**src/rtl/seq_pkg.sv**
```systemverilog
// rtl/seq_pkg.sv - shared helpers and constants for the sequence detector
//
// Purpose: progress-width helper, default pattern constant and a symbol-slice
// helper for packed patterns (symbol i lives at bits [i*W +: W]).
package seq_pkg;

  // Upper bounds for the slice helper; a pattern is zero-extended to PAT_MAX
  // bits before slicing, and one symbol is returned in SYM_MAX bits.
  localparam int PAT_MAX = 256;
  localparam int SYM_MAX = 32;

  // Default pattern 1,2,3 with W=2: symbol 0 in the low bits.
  localparam logic [5:0] DEF_PAT_C = 6'h39;

  // Bits needed to hold a progress value in 0..len.
  function automatic int prog_w(input int len);
    return (len < 1) ? 1 : $clog2(len + 1);
  endfunction

  // Symbol idx of a packed pattern with w-bit symbols. Indices past the end
  // of the real pattern read the zero extension, which never matches a
  // non-idle input.
  function automatic logic [SYM_MAX-1:0] pat_sym(input logic [PAT_MAX-1:0] pat,
                                                 input int w, input int idx);
    logic [PAT_MAX-1:0] sh;
    logic [SYM_MAX-1:0] mask;
    sh   = pat >> (idx * w);
    mask = (SYM_MAX'(1) << w) - SYM_MAX'(1);
    return sh[SYM_MAX-1:0] & mask;
  endfunction

endpackage

```
**src/rtl/sat_counter.sv**
```systemverilog
// rtl/sat_counter.sv - saturating up-counter with synchronous clear
//
// Purpose: counts inc pulses, sticks at all-ones.
// Ports: clk, rst_n (async active-low), inc (count one), clr (zero, wins
// over inc), count (current value).
module sat_counter #(
  parameter int CNT_W = 8
) (
  input  logic             clk,
  input  logic             rst_n,
  input  logic             inc,
  input  logic             clr,
  output logic [CNT_W-1:0] count
);

  logic [CNT_W-1:0] count_q;
  logic [CNT_W-1:0] count_d;

  always_comb begin
    count_d = count_q;
    if (clr) begin
      count_d = '0;
    end else if (inc && (count_q != {CNT_W{1'b1}})) begin
      count_d = count_q + 1'b1;
    end
  end

  always_ff @(posedge clk or negedge rst_n) begin
    if (!rst_n) begin
      count_q <= '0;
    end else begin
      count_q <= count_d;
    end
  end

  assign count = count_q;

endmodule

```
**src/rtl/seq_detector.sv**
```systemverilog
// rtl/seq_detector.sv - programmable streaming sequence detector
//
// Purpose: flags when LEN non-idle symbols matching the pattern register
// arrive in order; idle (0) symbols are skipped.
// Ports: clk, rst_n (async active-low), in_valid/num (symbol stream),
// clr (clear progress/ans/hit_count), pat_load/pat_data (reprogram pattern),
// ans (detection flag), progress (symbols matched), hit_count (saturating).
module seq_detector
  import seq_pkg::*;
#(
  parameter int              W       = 2,
  parameter int              LEN     = 3,
  parameter bit              STICKY  = 1'b1,
  parameter int              CNT_W   = 8,
  parameter logic [W*LEN-1:0] DEF_PAT = DEF_PAT_C
) (
  input  logic                      clk,
  input  logic                      rst_n,
  input  logic                      in_valid,
  input  logic [W-1:0]              num,
  input  logic                      clr,
  input  logic                      pat_load,
  input  logic [W*LEN-1:0]          pat_data,
  output logic                      ans,
  output logic [prog_w(LEN)-1:0]    progress,
  output logic [CNT_W-1:0]          hit_count
);

  localparam int PW = prog_w(LEN);

  logic [W*LEN-1:0]   pat_q, pat_d;
  logic [PW-1:0]      progress_q, progress_d;
  logic               ans_q, ans_d;
  logic               hit;
  logic [PAT_MAX-1:0] pat_ext;
  logic [W-1:0]       sym_cur;
  logic [W-1:0]       sym_first;

  assign pat_ext   = PAT_MAX'(pat_q);
  assign sym_cur   = W'(pat_sym(pat_ext, W, int'(progress_q)));
  assign sym_first = W'(pat_sym(pat_ext, W, 0));

  always_comb begin
    pat_d      = pat_q;
    progress_d = progress_q;
    // Pulse mode drops ans every cycle unless a new hit re-raises it.
    ans_d      = STICKY ? ans_q : 1'b0;
    hit        = 1'b0;

    if (pat_load) begin
      pat_d      = pat_data;
      progress_d = '0;
      ans_d      = 1'b0;
    end else if (clr) begin
      progress_d = '0;
      ans_d      = 1'b0;
    end else if (in_valid && (num != '0) && !(STICKY && ans_q)) begin
      // A latched sticky hit ignores the stream until clr or pat_load.
      if (num == sym_cur) begin
        if (progress_q == PW'(LEN - 1)) begin
          hit = 1'b1;
        end else begin
          progress_d = progress_q + 1'b1;
        end
      end else if (num == sym_first) begin
        // Mismatch restarts on the first symbol rather than dropping it.
        if (LEN == 1) begin
          hit = 1'b1;
        end else begin
          progress_d = PW'(1);
        end
      end else begin
        progress_d = '0;
      end

      if (hit) begin
        ans_d      = 1'b1;
        progress_d = STICKY ? PW'(LEN) : '0;
      end
    end
  end

  always_ff @(posedge clk or negedge rst_n) begin
    if (!rst_n) begin
      pat_q      <= DEF_PAT;
      progress_q <= '0;
      ans_q      <= 1'b0;
    end else begin
      pat_q      <= pat_d;
      progress_q <= progress_d;
      ans_q      <= ans_d;
    end
  end

  // clr clears the count even when pat_load takes the rest of the edge;
  // hit is only ever raised when neither is present.
  sat_counter #(
    .CNT_W (CNT_W)
  ) u_hit_cnt (
    .clk   (clk),
    .rst_n (rst_n),
    .inc   (hit),
    .clr   (clr),
    .count (hit_count)
  );

  assign ans      = ans_q;
  assign progress = progress_q;

endmodule

```
**config.mk**
```make
export PLATFORM = ihp-sg13g2
export DESIGN_NAME = seq_detector
export DESIGN_NICKNAME = d
export VERILOG_FILES = /design/src/rtl/seq_pkg.sv /design/src/rtl/sat_counter.sv /design/src/rtl/seq_detector.sv
export SDC_FILE = /design/constraint.sdc
export NUM_CORES = 1
export LEC_CHECK = 0
export ABC_AREA = 0
export BUFFER_PORTS_ARGS = -buffer_cell sg13g2_buf_2
export CAP_MARGIN = 20
export CORE_MARGIN = 20
export CORE_UTILIZATION = 35
export DETAILED_ROUTE_END_ITERATION = 16
export GPL_ROUTABILITY_DRIVEN = 0
export GPL_TIMING_DRIVEN = 0
export HOLD_SLACK_MARGIN = 0.15
export PLACE_DENSITY = 0.66
export REMOVE_ABC_BUFFERS = 1
export SLEW_MARGIN = 20
export SYNTH_ARGS = -nofsm -noshare
export SYNTH_HDL_FRONTEND = slang
export SYNTH_HIERARCHICAL = 1
export SYNTH_SLANG_ARGS = --single-unit
```
**constraint.sdc**
```tcl
create_clock -name clk -period 1.6 [get_ports clk]
set_input_delay 0.08 -clock clk [delete_from_list [all_inputs] [get_ports clk]]
set_output_delay 0.08 -clock clk [all_outputs]
set_load 0.005 [all_outputs]
```
# [Word level (Yosys, flattened, before mapping)]
# Index checks and enable logic that the tools add are counted.
[word_totals] elab_cells=43 input_bits=13 ff_bits=17
[op_classes] n_eq_ne=5 n_addsub=2 mux=21 n_reduce_logical=10 n_shift=1
[op_table] op="two-way mux 8 bit" count=2
[op_table] op="two-way mux 1 bit" count=13
[op_table] op="two-way mux 2 bit" count=6
[op_table] op="adder 8 x 1 -> 8 bit, second input constant" count=1
[op_table] op="inequality test 8 bit, second input constant" count=1
[op_table] op="nonzero test 3 bit" count=2
[op_table] op="right shift 6 x 3 -> 2 bit" count=1
[op_table] op="inequality test 5 x 4 -> 1 bit, second input constant" count=1
[op_table] op="equality test 2 bit" count=2
[op_table] op="AND reduction 2 bit" count=2
[op_table] op="nonzero test 2 bit" count=2
[op_table] op="logical AND 1 bit" count=3
[op_table] op="adder 2 x 1 -> 2 bit, second input constant" count=1
[op_table] op="equality test 2 bit, second input constant" count=1
[op_table] op="logical NOT 1 bit" count=1

# [Longest topological paths before layout]
# Gate-level depths: netlist (run 1).
[depth] ltp_word=12 depth_mapped=9

# [Hierarchy]
# Netlist (run 1), hierarchy kept.
[by_module_without_submodules] module="seq_detector" area_each_um2=970.7 cells_per_inst=60 n_inst=1
[by_module_without_submodules] module="sat_counter" area_each_um2=720.3 cells_per_inst=43 n_inst=1

# [Worst setup path before layout (run 1)]
# Ideal clock, no wire load.
[synth_path] path_kind="flip-flop to flip-flop" startpoint="reg progress_q[1], in the netlist progress[1]" endpoint="reg u_hit_cnt.count_q[5], in the netlist u_hit_cnt/count[5]" path_slack_ns=-0.112 t_arrival_ns=1.596 period_less_slack_ns=1.712 t_required_ns=1.483 stages_incl_launch_ff=10 path_cell_list="dfrbpq_1 -> mux2_2 -> o21ai_1 -> xor2_1 -> or4_2 -> nor2_1 -> nand4_1 -> nor2_1 -> mux2_1 -> and2_1"
[synth_via] elab_chain_len=11
[synth_lines] element="start, declared" line_no="seq_detector.sv:32" rtl="logic [PW-1:0] progress_q, progress_d;"
[synth_lines] element="start signal, assigned" line_no="seq_detector.sv:90" rtl="progress_q <= progress_d;"
[synth_lines] element="right shift 6 x 3 -> 2 bit or equality test 2 bit (tied branches)" line_no="seq_pkg.sv:27, seq_detector.sv:60"
[synth_lines] element="equality test 2 bit or two-way mux 1 bit (tied branches)" line_no="seq_detector.sv:59, seq_detector.sv:60"
[synth_lines] element="two-way mux 1 bit *" line_no="seq_detector.sv:59" rtl="if (num == sym_cur) begin"
[synth_lines] element="two-way mux 1 bit *" line_no="seq_detector.sv:57" rtl="end else if (in_valid && (num != '0) && !(STICKY && ans_q)) begin"
[synth_lines] element="two-way mux 1 bit *" line_no="seq_detector.sv:54" rtl="end else if (clr) begin"
[synth_lines] element="two-way mux 1 bit *" line_no="seq_detector.sv:50" rtl="if (pat_load) begin"
[synth_lines] element="two-way mux 1 bit *" line_no="seq_detector.sv:57"
[synth_lines] element="two-way mux 1 bit *" line_no="seq_detector.sv:54"
[synth_lines] element="two-way mux 1 bit *" line_no="seq_detector.sv:50"
[synth_lines] element="via hit" line_no="seq_detector.sv:34" rtl="logic hit;"
[synth_lines] element="logical AND 1 bit *" line_no="sat_counter.sv:23" rtl="end else if (inc && (count_q != {CNT_W{1'b1}})) begin"
[synth_lines] element="nonzero test 2 bit (no line) *"
[synth_lines] element="end signal, assigned" line_no="sat_counter.sv:32" rtl="count_q <= count_d;"
[synth_lines] element="end, declared" line_no="sat_counter.sv:16" rtl="logic [CNT_W-1:0] count_q;"
# The timed path passes the listed nets; every way through them passes the cells marked *. The select of a mux whose other input is x is not followed.
# A chain may end at the register's enable or synchronous reset.

# [Worst setup path in the final report (run 1)]
[layout_path] startpoint="reg progress_q[1], in the netlist progress[1]" endpoint="reg u_hit_cnt.count_q[4], in the netlist u_hit_cnt/count[4]"
# Same word-level chain as after synthesis.

==> results.yml, run 1 <==
place:
  hpwl_um: 2430
  port_buffers: 23
  pre_cts_slack_ns: -0.321
clocking:
  cts_tree: "built"
  path_clk_slew_ns: 0.06
  numClockSinks: 17
  h-tree-depth: 2
  ctsLongestPathBuffers: 2
  clk_root_buffer_cell: "buf_2"
  numCtsBuffers: 5
  clock_latency_ns: 0.19
pwr:
  internal_power_mw: 0.698
  switching_share_pct: 17.2
  seqPwrFrac_pct: 70.0
  vdd_drop_max_mv: 2.25
  pwr-share-clk_pct: 19.7
  p_comb_share_pct: 10.2
  p_switching_mw: 0.145
  power.density_nw_per_um2: 371
  leakagePower_nw: 147
detailed_routing:
  drt-vias-per-instance: 5.66
  wl_metal3_um: 1230
  wl_metal2_um: 2030
  drc: 0
  routed-wl-metal4_um: 116
  ant_nets: 0
  dr.first_iter.drc_count: 32
  drt_first_pass_iters: 4
  vias: 895
  wl_per_cell_um: 21.3
  wl_um: 3370
layout:
  mostFrequentLayoutCells: "buf_2 (29), nor2_1 (15), dfrbpq_1 (15)"
  nets: 170
  regArea_um2: 836
  final_core_util_pct: 51.1
  diodes: 0
  multiInputGateArea_um2: 844
  layout_commonest_cell: "buf_2"
  drive_gt1_share_pct: 27.2
  fillers: 268
  area_growth_pct: 34.1
sta:
  fin_ws_ns: 0.0432
  fmax_mhz: 642
  finalSetupViolCount: 0
  tightest_slew_ns: 0.258
  finalCriticalPeriod_ns: 1.56
  max-slew-margin-rel_pct: 89.7
  rsz0062_at_grt: "yes"
  drv_fanout: 0
  fin_crit_sh_pct: 97.3
  final-hold-violation-count: 0
  fin_skew_ns: 0.00861
  slew_viol_final: 0
synthesis:
  ys_seq_area_share_pct: 49.3
  synth_cells: 103
  syn_area_um2: 1690
  post_synth.cell_area_avg_um2: 16.4
  ys_types: 29
  yosysTopAreaCell: "dfrbpq_1"
  synth.top_cell.area_share_pct: 49.3
  synth.area.top_cells: "dfrbpq_1 (49%), nor2_1 (6.9%), a21oi_1 (5.4%)"
  ys_seq_elements: 17
  yosysWarnings: 4
global_routing:
  grt_max_degree: 9
  grt_usage_pct: 3.84
  first_global_vias: 851
  grt_pass1_wl_um: 5120
  antenna_found_initial: 0
  grt_overflow: 0
critical_path:
  reg2reg_depth: 10
  arrival_ns: 1.63
  critical_path_required_ns: 1.67
  timing.rr.start: "progress[1]$_DFFE_PN0P_"
  cp_num_buf_inv: 1
  crit_cells: 10
  r2r_slack_ns: 0.04
  crit_type: "reg2reg"
  startpoint: "progress[1]$_DFFE_PN0P_"
  worstReg2RegEnd: "u_hit_cnt/count[4]$_DFFE_PN0P_"
  startpoint_type: "flip-flop"
  cp_max_fo: 4
  endpoint_kind: "flip-flop"
  crit_chain: "mux2_2 -> o21ai_1 -> xor2_1 -> or4_2 -> nor2_2 -> nand4_1 -> buf_4 -> a21oi_2 -> nand2_2 -> mux2_1"
  critPathSlowestCell: "dfrbpq_2"
  slowest_delay_ns: 0.23
  cp_top_family: "simple AND/OR/NAND/NOR gates"
  endpoint: "u_hit_cnt/count[4]$_DFFE_PN0P_"
floorplan:
  io-pin-count: 24
  design.die.area_um2: 12000
  die_h_um: 110
  core_area_um2: 4440
  start_util_pct: 38.1
  chipWidth_um: 110
  tap_cells: 0
  rows: 17
job:
  maxCapViolations: 0
status:
  status: "finished clean"
min_path:
  hold_path_class: "in2reg"
  min_from: "num[0]"
## flip-flops by register name, summed over array words and instances, names as in the netlist
name	flops
progress	2
pat_q	6
ans	1
u_hit_cnt/count	8
## power groups by stage
stage	sequential, mW	clock (mW)	combinational [mW]
after floorplan	0.598	0	0.0343
after global placement	0.599	0	0.0590
after detailed placement	0.599	0	0.0654
after CTS	0.589	0.174	0.0820
after global routing	0.590	0.191	0.0948
final	0.590	0.166	0.0864
## cell type report
cell class | count | area share [%]
multi-input cells | 81 | 37.2
clock buffers | 5 | 2.00
inverters | 4 | 0.960
repair buffers | 48 | 22.2
flip-flops and latches | 17 | 36.9
clock inverters | 3 | 0.720
## per-stage QoR
stage / area, um2 / power (mW) / hold WS (ns) / instances / TNS, ns
5_1_grt: 2270 / 0.876 / 0.293 / 158 / -0.100
6_report: 2270 / 0.843 / 0.263 / 158 / 0
3_5_place_dp: 1940 / 0.664 / 0.217 / 131 / -1.51
2_1_floorplan: 1680 / 0.632 / 0.136 / 102 / -0.283
3_3_place_gp: 1890 / 0.658 / 0.212 / 125 / -1.25
4_1_cts: 2190 / 0.845 / 0.155 / 153 / 0
## synthesized netlist by cell type, drive strengths merged
cell	number
or4	4
mux2	5
xor2	2
nor2	16
nand2b	6
nor4	1
nor2b	4
nor3	3
dfrbpq	17
or2	1
nand2	7
inv	4
a21o	1
buf	1
and2	4
a22oi	1
o21ai	4
nand3b	1
and4	1
a21oi	12
a221oi	1
nand3	4
xnor2	2
nand4	1
## worst min-delay path: cells and delay by family
family                 cells  cell delay [ns]
buffers and inverters      1             0.08
XOR/XNOR                   1             0.07
AND/OR/NAND/NOR            2             0.12
AO/OA/AOI/OAI              1             0.06
## cell families (layout without fill, tap and decap cells)
logic type | count (synthesis) | in the layout | synth area share [%]
simple gates | 53 | 53 | 28.6
buf+inv | 5 | 60 | 1.72
flops | 17 | 17 | 49.3
compound gates | 19 | 19 | 11.5
mux | 5 | 5 | 5.47
xor+xnor | 4 | 4 | 3.43
## per-layer routing
metal	track usage [%]	share of wire (%)
Metal5	0	0
Metal4	0.119	3.4
Metal3	5.22	36
Metal2	10.8	60
## worst min-delay path by stage
| stage | endpoint | cells past startpoint |
|---|---|---|
| 2_1_floorplan | u_hit_cnt/count[3]$_DFFE_PN0P_ | 1 |
| 5_1_grt | progress[1]$_DFFE_PN0P_ | 4 |
| 3_5_place_dp | pat_q[3]$_DFFE_PN1P_ | 2 |
| 4_1_cts | pat_q[3]$_DFFE_PN1P_ | 3 |
| 6_report | progress[0]$_DFFE_PN0P_ | 5 |
| 3_3_place_gp | pat_q[4]$_DFFE_PN1P_ | 2 |
## timing repair
item	4_1_cts	5_1_grt
resized for setup	4	4
setup endpoints to repair	7	5
hold buffers	8	1
endpoints found under the hold margin	10	1
pin swaps	6	4
setup buffers	6	4
Note: power is estimated with default switching activity, not from simulation.
==> inputs of run 2 (changes only) <==
CORE_AREA = 20 20 83 86   (was default)
CORE_MARGIN = default   (was 20)
CORE_UTILIZATION = default   (was 35)
DIE_AREA = 0 0 103 106   (was default)
PLACE_DENSITY = 0.78   (was 0.66)
==> results.yml, run 2 (synthesis results as in run 1) <==
status:
  status: "finished clean"
floorplan:
  design.die.area_um2: 10900
  start_util_pct: 44.8
  chipWidth_um: 103
  die_h_um: 106
  io-pin-count: 24
  core_area_um2: 3770
  tap_cells: 0
  rows: 16
layout:
  mostFrequentLayoutCells: "buf_2 (28), dfrbpq_1 (15), buf_1 (14)"
  area_growth_pct: 32.0
  diodes: 0
  drive_gt1_share_pct: 27.4
  nets: 169
  stdcell_count: 157
  largest_reg_flops: 8
  layout_commonest_cell: "buf_2"
pwr:
  power.density_nw_per_um2: 377
  leakagePower_nw: 106
  vdd_drop_max_mv: 3.82
critical_path:
  critical_path_required_ns: 1.67
  cp_max_fo: 8
  startpoint_type: "flip-flop"
  crit_type: "reg2reg"
  arrival_ns: 1.67
  endpoint_kind: "flip-flop"
sta:
  finalSetupViolCount: 0
  fmax_mhz: 626
  fin_crit_sh_pct: 99.8
  slew_viol_final: 0
  max-slew-margin-rel_pct: 88.7
  holdWs_ns: 0.217
  tightest_slew_ns: 0.283
  final-hold-violation-count: 0
  finalCriticalPeriod_ns: 1.60
  fin_skew_ns: 0.00612
  drv_fanout: 0
  rsz0062_at_grt: "yes"
global_routing:
  grt_pass1_wl_um: 5830
  grt_overflow: 0
  antenna_found_initial: 0
  grt_usage_pct: 5.08
  grt_max_degree: 9
  first_global_vias: 908
job:
  maxCapViolations: 0
detailed_routing:
  drc: 0
  vias: 912
  wl_um: 3690
  wl_metal3_um: 1520
  ant_nets: 0
  wl_per_cell_um: 23.5
  routed-wl-metal4_um: 255
  wl_metal2_um: 1900
  drt-vias-per-instance: 5.81
  drt_first_pass_iters: 4
  dr.first_iter.drc_count: 84
min_path:
  hold_path_class: "in2reg"
clocking:
  clock_latency_ns: 0.19
  clk_root_buffer_cell: "buf_2"
  ctsLongestPathBuffers: 2
  numClockSinks: 17
  numCtsBuffers: 5
  path_clk_slew_ns: 0.06
  h-tree-depth: 2
  cts_tree: "built"
place:
  hpwl_um: 2670
  dp_cells: 131
  port_buffers: 23
run 2: cell count changes in the layout (fill, tap and decap cells not counted), sizes merged:
cell         delta
dlygate4sd3     -1
run 2: layout make-up:
type | instances | area (um2)
multi-input combinational | 81 | 842
timing repair buffer | 47 | 470
clock buffer | 5 | 45.4
fill | 220 | 1540
sequential | 17 | 836
inverter | 4 | 21.8
clock inverter | 3 | 16.3
run 2: what timing repair did:
item                       CTS  global route
pin swaps                    7             5
hold endpoints to repair    11             0
hold buffers                 8             0
gates resized for setup      4             4
setup endpoints to repair    7             7
setup buffers                9             2
run 2: layer usage:
| metal | track usage, % | up-vias | share of wire, % |
|---|---|---|---|
| Metal5 | 0 | - | 0.24 |
| Metal4 | 0.368 | 2 | 6.9 |
| Metal3 | 7.21 | 35 | 41 |
| Metal2 | 13.8 | 397 | 52 |
| Metal1 | - | 478 | - |
run 2: metrics by stage:
| step | setup slack (ns) | TNS, ns | utilization (%) | total power [mW] | area [um2] |
|---|---|---|---|---|---|
| CTS | -0.0123 | -0.0185 | 58.4 | 0.845 | 2200 |
| finish | 0.00366 | 0 | 59.1 | 0.841 | 2230 |
| detailed placement | -0.332 | -1.66 | 51.3 | 0.667 | 1940 |
| floorplan | -0.112 | -0.283 | - | 0.632 | 1680 |
| global route | -0.0426 | -0.101 | 59.1 | 0.873 | 2230 |
| global placement | -0.295 | -1.42 | 50.1 | 0.659 | 1890 |
run 2: path summary, 6_finish.rpt:
kind | end | slack, ns | startpoint | cells past startpoint
worst max-delay path | u_hit_cnt/count[4]$_DFFE_PN0P_ | 0.004 | progress[0]$_DFFE_PN0P_ | 11
worst min-delay path | pat_q[5]$_DFFE_PN1P_ | 0.22 | pat_load | 4
worst max register to register | u_hit_cnt/count[4]$_DFFE_PN0P_ | 0.004 | progress[0]$_DFFE_PN0P_ | 11
worst min register to register | pat_q[4]$_DFFE_PN1P_ | 0.31 | pat_q[4]$_DFFE_PN1P_ | 2
max in group asynchronous | u_hit_cnt/count[4]$_DFFE_PN0P_ | 0.59 | rst_n | 4
min in group asynchronous | u_hit_cnt/count[0]$_DFFE_PN0P_ | 0.45 | rst_n | 2
run 2: worst max-delay path, cell delays in order (launching register included):
cell	delay, ns
dfrbpq_2	0.20
buf_4	0.09
nor2b_2	0.10
a21oi_1	0.10
a221oi_1	0.13
or4_2	0.28
nor2_2	0.07
nand4_1	0.11
buf_4	0.12
a21oi_2	0.10
nand2_2	0.07
mux2_1	0.13
run 2: where the power goes:
| part | internal (mW) | switching, mW |
|---|---|---|
| combinational | 0.0458 | 0.0422 |
| sequential | 0.584 | 0.00627 |
| clock | 0.0676 | 0.0950 |
| total | 0.697 | 0.144 |
==> inputs of run 3 (changes only) <==
==> constraint.sdc (replaced) <==
create_clock -name clk -period 1.6 [get_ports clk]
set_input_delay 0.32 -clock clk [delete_from_list [all_inputs] [get_ports clk]]
set_output_delay 0.32 -clock clk [all_outputs]
set_load 0.005 [all_outputs]
==> results.yml, run 3 (synthesis results as in run 1) <==
sta:
  fin_ws_ns: -0.00249
  rsz0062_at_grt: "yes"
  drv_fanout: 0
  fmax_mhz: 624
  finalSetupViolCount: 1
  finalCriticalPeriod_ns: 1.60
  holdWs_ns: 0.256
  slew_viol_final: 0
  final-hold-violation-count: 0
  tightest_slew_ns: 0.286
  max-slew-margin-rel_pct: 88.6
  fin_crit_sh_pct: 100
  fin_skew_ns: 0.00705
critical_path:
  crit_type: "reg2reg"
  timing.rr.start: "progress[0]$_DFFE_PN0P_"
  arrival_ns: 1.67
  startpoint_type: "flip-flop"
  startpoint: "progress[0]$_DFFE_PN0P_"
  cp_max_fo: 8
  reg2reg_depth: 11
  r2r_slack_ns: -0.002
  critical_path_required_ns: 1.67
  endpoint: "u_hit_cnt/count[4]$_DFFE_PN0P_"
  endpoint_kind: "flip-flop"
  worstReg2RegEnd: "u_hit_cnt/count[4]$_DFFE_PN0P_"
layout:
  fillers: 229
  finalInstanceArea_um2: 2100
  nets: 161
  layout_commonest_cell: "buf_2"
  final_core_util_pct: 55.7
  diodes: 0
  drive_gt1_share_pct: 28.9
  mostFrequentLayoutCells: "buf_2 (28), dfrbpq_1 (15), buf_1 (14)"
  area_growth_pct: 24.2
  largest_reg_flops: 8
pwr:
  vdd_drop_max_mv: 3.43
  power_mw: 0.830
  power.density_nw_per_um2: 395
  leakagePower_nw: 112
floorplan:
  design.die.area_um2: 10900
  tap_cells: 0
  rows: 16
  start_util_pct: 44.8
  die_h_um: 106
  io-pin-count: 24
  chipWidth_um: 103
  core_area_um2: 3770
detailed_routing:
  drt-vias-per-instance: 5.92
  drt_first_pass_iters: 4
  vias: 882
  drc: 0
  wl_per_cell_um: 23.6
  ant_nets: 0
  dr.first_iter.drc_count: 74
  wl_um: 3520
clocking:
  path_clk_slew_ns: 0.06
  h-tree-depth: 2
  clock_latency_ns: 0.19
  ctsLongestPathBuffers: 2
  cts_tree: "built"
  clk_root_buffer_cell: "buf_2"
  numCtsBuffers: 5
  numClockSinks: 17
place:
  pre_cts_slack_ns: -0.332
  hpwl_um: 2670
  place_area_um2: 1940
  port_buffers: 23
status:
  status: "finished, violations left"
  violations: "setup timing"
global_routing:
  grt_pass1_wl_um: 5590
  grt_usage_pct: 4.86
  antenna_found_initial: 0
  first_global_vias: 872
  grt_max_degree: 9
  grt_overflow: 0
min_path:
  hold_path_class: "in2reg"
job:
  maxCapViolations: 0
-- run 3: final cells by class --
type,instances,area (um2),share of cell area (%)
Clock buffer,5,45.4,2.16
Clock inverter,3,16.3,0.777
Inverter,4,21.8,1.04
Multi-Input combinational cell,81,842,40.1
Sequential cell,17,836,39.8
Timing Repair Buffer,39,339,16.1
-- run 3: power by group --
| part | internal [mW] | switching, mW | total (mW) |
|---|---|---|---|
| clock network | 0.0676 | 0.0958 | 0.164 |
| registers | 0.584 | 0.00622 | 0.590 |
| logic | 0.0358 | 0.0404 | 0.0762 |
-- run 3: metrics by stage --
stage	setup TNS, ns	std cells
finish	-0.00249	149
floorplan	-0.283	102
global placement	-1.42	125
global route	-0.125	149
CTS	-0.0185	147
detailed placement	-1.66	131
-- run 3: how the worst min path moves through the flow --
stage	startpoint	to	slack [ns]	cells after the start
final	pat_data[5]	pat_q[5]$_DFFE_PN1P_	0.26	2
after global routing	pat_data[5]	pat_q[5]$_DFFE_PN1P_	0.24	2
after CTS	pat_data[3]	pat_q[3]$_DFFE_PN1P_	0.25	2
after detailed placement	pat_q[4]$_DFFE_PN1P_	pat_q[4]$_DFFE_PN1P_	0.30	2
after global placement	pat_q[5]$_DFFE_PN1P_	pat_q[5]$_DFFE_PN1P_	0.30	2
after floorplan	pat_q[5]$_DFFE_PN1P_	pat_q[5]$_DFFE_PN1P_	0.28	2
-- run 3: what timing repair did --
| item | 4_1_cts | 5_1_grt |
|---|---|---|
| pin swaps | 7 | 6 |
| endpoints found under the setup margin | 7 | 7 |
| resized for setup | 4 | 4 |
| setup buffers | 9 | 3 |
| endpoints found under the hold margin | 0 | 0 |
| hold buffers | 0 | 0 |
-- run 3: per-layer routing --
| layer | wire [um] | share of wire, % | vias up | track usage [%] |
|---|---|---|---|---|
| Metal2 | 1870 | 53 | 393 | 13.2 |
| Metal3 | 1510 | 43 | 28 | 7.14 |
| Metal4 | 133 | 3.8 | 0 | 0 |
| Metal1 | - | - | 461 | - |
| Metal5 | 0 | 0 | - | 0 |
-- run 3: worst max-delay path: stages, from the launching register on --
cell and delay, ns:
dfrbpq_2 0.20, buf_4 0.09, nor2b_2 0.10, a21oi_1 0.10, a221oi_1 0.13, or4_2 0.29
nor2_2 0.07, nand4_1 0.11, buf_4 0.12, a21oi_2 0.10, nand2_2 0.07, mux2_1 0.13
